### src/rtl/const_arith_pkg.sv
// -----------------------------------------------------------------------------
// const_arith_pkg
// Constants shared between the constant-arithmetic datapath and its sequential
// inverse (const_div_seq). Both sides use the same default divisor, so a
// product num*CONST_DIVISOR produced upstream divides back to num here.
// Also holds the divider FSM state encoding.
// -----------------------------------------------------------------------------
package const_arith_pkg;

  // Constant shared with the constant-arithmetic block.
  localparam int unsigned CONST_DIVISOR    = 7;

  // Default datapath widths.
  localparam int unsigned WIDTH_IN_DEFAULT = 16;
  localparam int unsigned WIDTH_Q_DEFAULT  = 8;

  // Widest quotient/remainder the divider is meant to be built with.
  localparam int unsigned WIDTH_Q_MAX      = 16;

  typedef enum logic [1:0] {
    S_IDLE = 2'd0,
    S_BUSY = 2'd1,
    S_DONE = 2'd2
  } state_t;

endpackage : const_arith_pkg

### src/rtl/const_div_seq_step.sv
// -----------------------------------------------------------------------------
// div_step
// One restoring-division step by a compile-time constant. The next dividend
// bit is shifted into the partial remainder; if the result is >= DIVISOR the
// divisor is subtracted and the quotient bit is 1.
//
// Ports:
//   rem_i    partial remainder before this step (always < DIVISOR)
//   bit_i    next dividend bit, MSB first
//   rem_o    partial remainder after this step (always < DIVISOR)
//   q_bit_o  quotient bit produced by this step
// -----------------------------------------------------------------------------
module div_step #(
  parameter int WIDTH_Q = 8,
  parameter int DIVISOR = 7
) (
  input  logic [WIDTH_Q-1:0] rem_i,
  input  logic               bit_i,
  output logic [WIDTH_Q-1:0] rem_o,
  output logic               q_bit_o
);

  localparam logic [WIDTH_Q:0] DIV_C = (WIDTH_Q + 1)'(DIVISOR);

  // rem_i < DIVISOR <= 2**WIDTH_Q-1, so the shifted value needs one extra bit.
  logic [WIDTH_Q:0] shifted;

  assign shifted = {rem_i, bit_i};
  assign q_bit_o = (shifted >= DIV_C);
  // After a subtraction the difference is < DIVISOR, so the top bit is zero.
  assign rem_o   = q_bit_o ? WIDTH_Q'(shifted - DIV_C) : shifted[WIDTH_Q-1:0];

endmodule : div_step

### src/rtl/const_div_seq.sv
// -----------------------------------------------------------------------------
// const_div_seq
// Sequential divider by a compile-time constant. Recovers quotient and
// remainder from a WIDTH_IN-bit value (typically num*DIVISOR from the
// constant-arithmetic datapath), one quotient bit per clock.
//
// Optional feature: define CONST_DIV_ROUND_EN to round the quotient half-up
// (remainder still reports the truncated value). Undefined: floor division.
//
// Ports:
//   clk        system clock, rising edge
//   rst_n      synchronous active-low reset
//   in_valid   dividend valid
//   in_ready   block can accept a dividend (IDLE and not in reset)
//   dividend   value to divide, sampled at the accept edge only
//   out_valid  result valid (DONE), held until out_ready
//   out_ready  consumer accepts the result
//   quotient   dividend/DIVISOR, saturated to all ones
//   remainder  dividend mod DIVISOR
//   ovf        true quotient did not fit in WIDTH_Q bits
//
// Timing: accept edge, WIDTH_IN step cycles, one finalise cycle, so out_valid
// rises WIDTH_IN+1 clocks after the accept edge.
// -----------------------------------------------------------------------------
module const_div_seq
  import const_arith_pkg::*;
#(
  parameter int WIDTH_IN = WIDTH_IN_DEFAULT,
  parameter int WIDTH_Q  = WIDTH_Q_DEFAULT,
  parameter int DIVISOR  = CONST_DIVISOR
) (
  input  logic                clk,
  input  logic                rst_n,
  input  logic                in_valid,
  output logic                in_ready,
  input  logic [WIDTH_IN-1:0] dividend,
  output logic                out_valid,
  input  logic                out_ready,
  output logic [WIDTH_Q-1:0]  quotient,
  output logic [WIDTH_Q-1:0]  remainder,
  output logic                ovf
);

  // Elaboration-time parameter guards.
  if (DIVISOR < 1 || DIVISOR > (2 ** WIDTH_Q) - 1) begin : g_bad_divisor
    $error("const_div_seq: DIVISOR out of range 1..2**WIDTH_Q-1");
  end
  if (WIDTH_Q > WIDTH_Q_MAX || WIDTH_IN <= WIDTH_Q) begin : g_bad_width
    $error("const_div_seq: need WIDTH_Q <= WIDTH_Q_MAX and WIDTH_IN > WIDTH_Q");
  end

  // Counter carries one extra bit: it runs WIDTH_IN-1 down to 0 with a step
  // each cycle, then wraps negative, which marks the finalise cycle.
  localparam int CW = $clog2(WIDTH_IN) + 1;

  state_t              state_q, state_d;
  logic [CW-1:0]       count_q, count_d;
  logic [WIDTH_IN-1:0] shift_q, shift_d;
  logic [WIDTH_Q-1:0]  rem_q, rem_d;
  logic [WIDTH_IN-1:0] quot_q, quot_d;
  logic [WIDTH_Q-1:0]  quotient_q, quotient_d;
  logic [WIDTH_Q-1:0]  remainder_q, remainder_d;
  logic                ovf_q, ovf_d;

  logic [WIDTH_Q-1:0]  step_rem;
  logic                step_q;
  logic [WIDTH_Q-1:0]  q_sat;
  logic                q_ovf;

  div_step #(
    .WIDTH_Q (WIDTH_Q),
    .DIVISOR (DIVISOR)
  ) u_step (
    .rem_i   (rem_q),
    .bit_i   (shift_q[WIDTH_IN-1]),
    .rem_o   (step_rem),
    .q_bit_o (step_q)
  );

  // Result finalisation from the full WIDTH_IN-bit internal quotient.
`ifdef CONST_DIV_ROUND_EN
  logic                round_up;
  logic [WIDTH_IN:0]   q_round;

  assign round_up = ({rem_q, 1'b0} >= (WIDTH_Q + 1)'(DIVISOR));
  // One extra bit so an all-ones quotient rounding up cannot wrap to zero.
  assign q_round  = {1'b0, quot_q} + (WIDTH_IN + 1)'(round_up);
  assign q_ovf    = |q_round[WIDTH_IN:WIDTH_Q];
  assign q_sat    = q_ovf ? '1 : q_round[WIDTH_Q-1:0];
`else
  assign q_ovf    = |quot_q[WIDTH_IN-1:WIDTH_Q];
  assign q_sat    = q_ovf ? '1 : quot_q[WIDTH_Q-1:0];
`endif

  // Held low through reset so nothing is accepted while rst_n is asserted.
  assign in_ready  = rst_n && (state_q == S_IDLE);
  assign out_valid = (state_q == S_DONE);
  assign quotient  = quotient_q;
  assign remainder = remainder_q;
  assign ovf       = ovf_q;

  // NOTE: every _d gets its hold value first, so no path through the case
  // leaves a signal unassigned and no latch is inferred.
  always_comb begin
    state_d     = state_q;
    count_d     = count_q;
    shift_d     = shift_q;
    rem_d       = rem_q;
    quot_d      = quot_q;
    quotient_d  = quotient_q;
    remainder_d = remainder_q;
    ovf_d       = ovf_q;

    unique case (state_q)
      S_IDLE: begin
        if (in_valid && in_ready) begin
          shift_d = dividend;
          rem_d   = '0;
          quot_d  = '0;
          count_d = CW'(WIDTH_IN - 1);
          state_d = S_BUSY;
        end
      end
      S_BUSY: begin
        if (count_q[CW-1]) begin
          quotient_d  = q_sat;
          remainder_d = rem_q;
          ovf_d       = q_ovf;
          state_d     = S_DONE;
        end else begin
          shift_d = {shift_q[WIDTH_IN-2:0], 1'b0};
          rem_d   = step_rem;
          quot_d  = {quot_q[WIDTH_IN-2:0], step_q};
          count_d = count_q - CW'(1);
        end
      end
      S_DONE: begin
        if (out_ready) state_d = S_IDLE;
      end
      default: state_d = S_IDLE;
    endcase
  end

  // NOTE: sequential state uses non-blocking assignments so every register
  // samples its _d value from before the edge, independent of statement order.
  always_ff @(posedge clk) begin
    if (!rst_n) begin
      state_q     <= S_IDLE;
      count_q     <= '0;
      shift_q     <= '0;
      rem_q       <= '0;
      quot_q      <= '0;
      quotient_q  <= '0;
      remainder_q <= '0;
      ovf_q       <= 1'b0;
    end else begin
      state_q     <= state_d;
      count_q     <= count_d;
      shift_q     <= shift_d;
      rem_q       <= rem_d;
      quot_q      <= quot_d;
      quotient_q  <= quotient_d;
      remainder_q <= remainder_d;
      ovf_q       <= ovf_d;
    end
  end

endmodule : const_div_seq

### config.mk
export PLATFORM = asap7
export DESIGN_NAME = const_div_seq
export DESIGN_NICKNAME = d
export VERILOG_FILES = /design/src/rtl/const_arith_pkg.sv /design/src/rtl/const_div_seq_step.sv /design/src/rtl/const_div_seq.sv
export SDC_FILE = /design/constraint.sdc
export NUM_CORES = 1
export LEC_CHECK = 0
export ABC_AREA = 1
export CORE_MARGIN = 1
export CORE_UTILIZATION = 57
export CORNER = TC
export DETAILED_ROUTE_END_ITERATION = 16
export DONT_BUFFER_PORTS = 1
export GPL_TIMING_DRIVEN = 1
export PLACE_DENSITY = 0.75
export SKIP_LAST_GASP = 1
export SLEW_MARGIN = 0
export SYNTH_ARGS = -nofsm -noshare
export SYNTH_HDL_FRONTEND = slang
export SYNTH_HIERARCHICAL = 1
export SYNTH_MINIMUM_KEEP_SIZE = 0
export SYNTH_SLANG_ARGS = --single-unit
### constraint.sdc
# times in ps, capacitances in fF
create_clock -name clk -period 290 [get_ports clk]
set_input_delay 58 -clock clk [delete_from_list [all_inputs] [get_ports clk]]
set_output_delay 58 -clock clk [all_outputs]
set_load 0.5 [all_outputs]
# After elaboration in Yosys (flattened, before gate mapping)
# Index checks and enable logic that the tools add are counted.
word_totals:
  ram_bits: 0
  in_bits: 20
  ff_bits: 64
  rom_bits: 0
  latchBits: 0
  mem_count: 0
op_classes:
  eq_ne: 6
  bitwise_logic: 0
  shifts: 0
  addsub: 2
  magnitude_cmp: 1
  multipliers: 0
  n_div: 0
  n_mux: 18
  reduce_logical: 9
op_table:
  columns: ["operator", "n"]
  rows:
  - ["16-bit 2-to-1 mux", 4]
  - ["16-bit case mux with 2 select lines", 2]
  - ["8-bit 2-to-1 mux", 4]
  - ["8-bit case mux with 2 select lines", 1]
  - ["5-bit 2-to-1 mux", 2]
  - ["5-bit case mux with 2 select lines", 1]
  - ["9-bit by 3-bit >= comparator with 1-bit output, second input constant", 1]
  - ["8-bit OR reduction", 1]
  - ["8-bit by 3-bit subtractor with 8-bit output, second input constant", 1]
  - ["2-bit 2-to-1 mux", 3]
  - ["2-bit case mux with 3 select lines", 1]
  - ["3-bit AND reduction", 2]
  - ["5-bit by 1-bit subtractor with 5-bit output, second input constant", 1]
  - ["2-bit by 1-bit inequality test with 1-bit output, second input constant", 2]
  - ["2-bit inequality test, second input constant", 2]
  - ["2-bit AND reduction", 2]
  - ["2-bit by 1-bit equality test with 1-bit output, second input constant", 1]
  - ["2-bit equality test, second input constant", 1]
  - ["1-bit logical AND", 2]
  - ["2-bit zero test", 1]
  - ["2-bit nonzero test", 1]

# Longest topological paths before layout
# Gate-level depths: netlist of the first run.
logic_depth:
  ltp_word: 5
  ltp_mapped: 8
  mapped_depth_nobuf: 8

# Cells and area by module
# Netlist of the first run, hierarchy kept.
by_module_without_submodules:
  columns: ["module", "cells_per_inst", "seq_area_each_um2", "area_each_um2", "instances"]
  rows:
  - ["const_div_seq", 375, 18.662, 48.187, 1]
  - ["div_step", 32, 0.000, 3.222, 1]

# Least setup slack after synthesis of the first run
# Ideal clock, no wire load.
synth_path:
  kind: "reg2reg"
  start: "reg rem_q[0]"
  end: "reg rem_q[7]"
  path_stages_with_launch: 8
  t_arrival_ps: 220.1
  path_buffers: 0
  slack_ps: 48.3
  setup_ps: 21.6
  cell_sequence: "DFFHQNx1 -> INVx1 -> NAND2x2 -> OAI21x1 -> NOR3x1 -> XOR2x2 -> INVx1 -> OAI22x1"
synth_via:
  elab_chain_cells: 4
  elab_cells_between_ends: 5
synth_rtl:
  columns: ["element", "line_no", "text"]
  rows:
  - ["start, declared", "const_div_seq.sv:59", "logic [WIDTH_Q-1:0] rem_q, rem_d;"]
  - ["start signal, assigned", "const_div_seq.sv:160", "rem_q <= rem_d;"]
  - ["8-bit by 3-bit subtractor with 8-bit output or 9-bit by 3-bit >= comparator with 1-bit output (tied branches)", "const_div_seq_step.sv:31, const_div_seq_step.sv:29", null]
  - ["8-bit 2-to-1 mux *", "const_div_seq_step.sv:31", "assign rem_o = q_bit_o ? WIDTH_Q'(shifted - DIV_C) : shifted[WIDTH_Q-1:0];"]
  - ["via step_rem[7]", "const_div_seq.sv:65", "logic [WIDTH_Q-1:0] step_rem;"]
  - ["8-bit 2-to-1 mux *", "const_div_seq.sv:125", "if (count_q[CW-1]) begin"]
  - ["8-bit case mux with 2 select lines *", "const_div_seq.sv:114", "unique case (state_q)"]
# The timed path passes the listed nets; every way through them passes the cells marked *. The select of a mux whose other input is x is not followed.
# A chain may end at the register's enable or synchronous reset.

# Worst setup path in the final report of the first run
layout_path:
  start: "reg state_q[1]"
  end: "reg count_q[1]"
layout_via:
  elab_chain_cells: 5
  elab_cells_between_ends: 9
layout_rtl:
  columns: ["element", "line_no", "text"]
  rows:
  - ["start, declared", "const_div_seq.sv:56", "state_t state_q, state_d;"]
  - ["start signal, assigned", "const_div_seq.sv:157", "state_q <= state_d;"]
  - ["2-bit zero test", "const_div_seq.sv:96, const_div_seq.sv:114", null]
  - ["1-bit logical AND", "const_div_seq.sv:96", "assign in_ready = rst_n && (state_q == S_IDLE);"]
  - ["1-bit logical AND", "const_div_seq.sv:116", "if (in_valid && in_ready) begin"]
  - ["2-bit by 1-bit inequality test with 1-bit output (no line)", null, null]
  - ["3-bit AND reduction (no line)", null, null]
  - ["end signal, assigned", "const_div_seq.sv:158", "count_q <= count_d;"]
  - ["end, declared", "const_div_seq.sv:57", "logic [CW-1:0] count_q, count_d;"]
# Parallel ways exist; a longest one is shown, timed or not.

==> results of run 1 <==
-- synth_stat cells --
| library cell | number |
|---|---|
| AND2x2 | 14 |
| AND2x4 | 1 |
| AND3x1 | 16 |
| AO21x1 | 3 |
| AOI21x1 | 35 |
| AOI22x1 | 1 |
| BUFx2 | 10 |
| BUFx3 | 5 |
| BUFx4f | 2 |
| BUFx5 | 1 |
| BUFx6f | 7 |
| DFFHQNx1 | 64 |
| INVx1 | 60 |
| INVx2 | 2 |
| INVx4 | 2 |
| NAND2x1 | 45 |
| NAND2x2 | 6 |
| NAND3x1 | 2 |
| NOR2x1 | 31 |
| NOR2x2 | 2 |
| NOR3x1 | 1 |
| NOR3x2 | 1 |
| OA21x2 | 9 |
| OAI21x1 | 65 |
| OAI22x1 | 11 |
| OR2x2 | 4 |
| OR3x1 | 2 |
| XOR2x1 | 1 |
| XOR2x2 | 4 |
-- flip-flops by register name, summed over array words and instances, names as in the netlist --
name,count
quot_q,16
remainder,8
rem_q,8
count_q,5
ovf,1
quotient,8
state_q,2
shift_q,16
-- metal layers --
metal / GRT usage, % / share of wire, % / vias up
M7: 0 / 0 / -
M6: 0 / 0 / 0
M5: 2.41 / 2.5 / 0
M4: 2.78 / 7.2 / 26
M3: 15.5 / 48 / 96
M2: 16.7 / 42 / 1674
M1: - / - / 1292
-- cell type report --
class,instances,share of cell area [%]
Timing Repair Buffer,15,2.75
Clock buffer,14,2.94
Sequential cell,64,34.5
Multi-Input combinational cell,254,50.4
Clock inverter,2,0.323
Inverter,64,5.39
Tap cell,68,3.66
-- how the worst max path moves through the flow --
| stage | from | end | slack [ps] |
|---|---|---|---|
| after floorplan | rem_q[0] | rem_q[7] | 48 |
| final | state_q[1] | count_q[1] | 18 |
| after global routing | state_q[1] | count_q[1] | 11 |
| after global placement | state_q[1] | count_q[1] | 19 |
| after detailed placement | state_q[1] | count_q[1] | 15 |
| after CTS | state_q[1] | count_q[1] | 7 |
-- report_power, final --
part / switching [mW] / total (mW) / internal [mW]
logic: 0.0961 / 0.150 / 0.0544
registers: 0.0135 / 0.300 / 0.287
clock network: 0.0978 / 0.196 / 0.0982
-- worst max-delay path, cell delays in order, from the launching register on --
cell and delay [ps]:
DFFHQNx2 91, NAND2x2 43, BUFx3 42, INVx1 28, NAND2x1 22, OAI21x1 12, NOR2x1 15
-- what timing repair did --
item,in CTS,in global routing
endpoints found under the setup margin,0,1
hold endpoints to repair,34,0
gates resized for setup,0,1
hold buffers,4,0
-- metrics by stage --
step	cell area [sq um]	setup WS [ps]	hold slack, ps
detailed placement	52.1	14.6	55.5
finish	54.1	17.8	7.75
global route	54.1	11.1	2.16
global placement	52.1	18.6	55.1
floorplan	51.4	48.3	52.9
CTS	54.1	6.73	7.12
-- cells by family after synthesis --
kind of cell    after synthesis
compound gates              124
xor+xnor                      5
buf+inv                      89
flops                        64
simple gates                125
==> impl_results.md, run 1 <==
- Status: completed
- Fraction of the mapped netlist area in compound gates: between 20 and 30%
- Mapped cell area: around 51 sq um
- Peak VDD IR: roughly 3800 uV
- Fillers: 462
- MaxCap Viol Count: 0
- Layout cell share with drive strength beyond 1: a little under a fifth
- CP endpoint kind: register
- Setup-failing EPs final: 0
- Remaining global-route overflow: 0
- RR Startpoint: state_q[1]
- First-pass GRT wire length: between 1000 and 1500 um
- RSZ-0062 raised after global routing: no
- Post-CTS setup buffer count: 0
- FF-to-FF End: count_q[1]
- Port buffer count: 0
- Slew @ Worst Pin: 220 ps
- Htree depth: 3
- Slew margin rel.: a little under a third
- Post-DRT Antenna Nets: 0
- Kind of start point of the critical path: register
- Vias in the first global route: 3057
- Crit path max fanout: 12
- Final Power: ~0.65 mW
- Final Non-Filler Cells: 481
- Seq/Total Area, Yosys: a little over a third
- Die X: approximately 11 um
- Worst R2R Path Depth: 6
- Nets: around 430
- Vias per Instance: about 6.4
- DRT M2 WL: 323 um
- Core Box Area: approximately 87 sq um
- CTS clk-pin slew, worst paths: between 30 and 40 ps
- Post-synth cell types: 29
- FF/Latch Area: 18.7 sq um
- Placed cells: roughly 460
- Static Leak: ~46 nW
- Post-synthesis xor/xnor area fraction: 1.59%
- Adder-cell share of the synthesized area: 0%
- Slew Limit Fails: 0
- Final Hold Viols: 0
- Root buffer cell: BUFx2
- Final min period: roughly 270 ps
- DIE AREA: roughly 130 sq um
- Post-synth top area share: 36.3%
- DRC viols: 0
- Area leader, netlist: DFFHQNx1
- Synth warn: 33
- Hold Crit Depth: 4
- Crit path required time: between 300 and 400 ps
- WL M3: approximately 380 um
- Critical path data arrival time: roughly 320 ps
- Avg WL per Cell: around 1.6 um
- Clk_skew: between 6 and 7 ps
- Part of the cycle the worst path needs: a little over nine tenths
- Synth Area per Inst: 0.126 sq um
- Final GP Congestion: about 0.52
- N_diodes: 0
- Maximum clock path buffer count: 2
- Placement Rows: 34
- Synthesized flop and latch total: 64
- PD cells: 11900 nW/um^2
- Post-layout util: between 60% and 70%
- I/O pin total: 39
- Initial core utilization: 59.3%
- Simple-Gate Fraction of Synth Area: between 20% and 30%
- Hold Crit Class: input port to register
- Multi-input gate area: ~27 sq um
- Clock sinks: 64
- Vias post-DR: ~3.1k
- Total CTS buffers: 9
- Worst min-delay path endpoint: shift_q[3]
- CTS tree: built
- Syn_nets: around 430
- Crit path kind: register to register
- HPWL Detailed: between 500 and 600 um
- Total negative slack: 0 ps
- Most frequent cells in the layout: OAI21x1 (65), DFFHQNx1 (63), INVx1 (60)
- Synth area leaders: DFFHQNx1 (36%), OAI21x1 (15%), AOI21x1 (7.9%)
- Post-Synthesis Cells: about 400
- Most common cell after layout, fill and taps aside: OAI21x1
- Total track usage: approximately 7.7%
- Final WL: between 700 and 800 um
- R2R setup slack: between 15 and 20 ps
- Clk Latency, worst-skew pair: between 60 and 70 ps
- DRT Pass-1 Iters: 3
- Largest net degree at the start of global routing: 34
- DRT iter0 DRCs: 52
- M4 wire len: ~56 um
- Max frequency: 3670 MHz
- Largest family of logic cells by synthesized area: compound AO/OA/AOI/OAI gates
- DIE HEIGHT: between 10 and 15 um
- Area Growth Syn to Fin: 5.28%
- Hold Crit Start: dividend[3]
(Power assumes the default switching activity.)
==> run 2, diff against run 1 <==
--- a/config.mk
+++ b/config.mk
@@ -6,13 +6,13 @@
 export NUM_CORES = 1
 export LEC_CHECK = 0
 export ABC_AREA = 1
+export BUFFER_PORTS_ARGS = -buffer_cell BUFx2_ASAP7_75t_R
 export CORE_MARGIN = 1
 export CORE_UTILIZATION = 57
 export CORNER = TC
 export DETAILED_ROUTE_END_ITERATION = 16
-export DONT_BUFFER_PORTS = 1
 export GPL_TIMING_DRIVEN = 1
-export PLACE_DENSITY = 0.75
+export PLACE_DENSITY = 0.79
 export SKIP_LAST_GASP = 1
 export SLEW_MARGIN = 0
 export SYNTH_ARGS = -nofsm -noshare
==> impl_results.md, run 2 (synthesis gave the netlist of run 1 again) <==
- Status: completed
- Total negative slack: 0 ps
- Initial core utilization: about three fifths
- First-pass GRT wire length: about 1400 um
- Clk_skew: about 5.3 ps
- Slew @ Worst Pin: approximately 120 ps
- DIE HEIGHT: ~11 um
- CTS clk-pin slew, worst paths: 34 ps
- Core Box Area: roughly 87 sq um
- Vias per Instance: just over 6
- Setup-failing EPs final: 0
- DIE AREA: approximately 130 sq um
- Clock sinks: 64
- Final GP Congestion: 0.522
- Slew margin rel.: a little over three fifths
- Final min period: around 280 ps
- Htree depth: 3
- Clk Latency, worst-skew pair: approximately 63 ps
- Remaining global-route overflow: 0
- N_diodes: 0
- Kind of start point of the critical path: register
- Largest net degree at the start of global routing: 28
- HPWL Detailed: about 560 um
- Root buffer cell: BUFx2
- Fillers: just under 500
- Die X: roughly 11 um
- Peak VDD IR: approximately 5300 uV
- DRC viols: 0
- Final Power: roughly 0.67 mW
- Design area: around 57 sq um
- PD cells: around 12000 nW/um^2
- Placement Setup Slack: 14.4 ps
- Final Hold Viols: 0
- Setup ws final: around 15 ps
- Final Non-Filler Cells: a little over 500
- Most common cell after layout, fill and taps aside: OAI21x1
- Placed cells: approximately 500
- Crit path required time: approximately 230 ps
- I/O pin total: 39
- CTS tree: built
- Area Growth Syn to Fin: 11.0%
- Total track usage: under 10%
- Slew Limit Fails: 0
- Maximum clock path buffer count: 2
- DRT Pass-1 Iters: 2
- Nets: ~470
- Hold Crit Class: input port to register
- RSZ-0062 raised after global routing: no
- Post-DRT Antenna Nets: 0
- Critical path data arrival time: approximately 220 ps
- CP endpoint kind: output port
- Static Leak: between 50 and 60 nW
- Worst Hold Slack: between 15 and 20 ps
- Post-DP Area: ~55 sq um
- Port buffer count: 38
- Crit path max fanout: 19
- Post-layout util: ~66%
- Avg WL per Cell: around 1.5 um
- Layout cell share with drive strength beyond 1: approximately a quarter
- MaxCap Viol Count: 0
- Crit path kind: register to output port
- DRT iter0 DRCs: between 80 and 90
- Biggest regs: quot_q x16, shift_q x16
- Max frequency: between 3000 and 4000 MHz
- Part of the cycle the worst path needs: a little over nine tenths
- Placement Rows: 34
- Total CTS buffers: 9
- Vias post-DR: about 3.2k
- Final WL: a little under 800 um
- Most frequent cells in the layout: OAI21x1 (65), DFFHQNx1 (63), INVx1 (60)
- Vias in the first global route: 3183
==> run 2: worst max-delay path: stages (launching register included) <==
cell	delay [ps]
DFFHQNx1	63
BUFx6f	36
NAND2x2	22
NOR2x1	12
BUFx2	20
==> run 2: area by class of cell <==
class | count | area, sq um | share of cell area (%)
Multi-Input combinational cell | 254 | 27.3 | 47.8
Sequential cell | 64 | 18.7 | 32.7
Clock buffer | 14 | 1.69 | 2.96
Timing Repair Buffer | 53 | 4.32 | 7.56
Tap cell | 68 | 1.98 | 3.48
Inverter | 64 | 2.92 | 5.11
Clock inverter | 2 | 0.175 | 0.307
==> run 2: worst paths after layout <==
check	from	endpoint	slack, ps	depth (start not counted)
hold reg to reg	quot_q[12]	quot_q[13]	51	1
setup / recovery	state_q[0]	in_ready	15	4
hold / removal	dividend[0]	shift_q[0]	16	3
setup reg to reg	state_q[1]	count_q[2]	18	6
==> run 2: where the power goes <==
group / internal [mW] / total (mW) / leakage (nW) / switching, mW
combinational: 0.0604 / 0.160 / 33.8 / 0.0996
clock: 0.107 / 0.207 / 2.35 / 0.0998
sequential: 0.286 / 0.300 / 14.2 / 0.0133
total: 0.454 / 0.667 / 50.4 / 0.213
==> run 2: timing repair <==
item / CTS / global route
endpoints found under the setup margin: 0 / 6
resized for setup: 0 / 1
hold buffers: 0 / 0
setup buffers: 0 / 1
==> run 2: metal layers <==
layer  part of all wire (%)  GRT usage (%)  routed length, um  vias up
M1                        -              -                  -     1368
M2                       41           17.3                320     1723
M3                       49           15.4                382      118
M4                      6.9           2.48                 54       21
M5                      2.6           2.72                 20        0
M6                        0              0                  0        0
M7                        0              0                  0        -
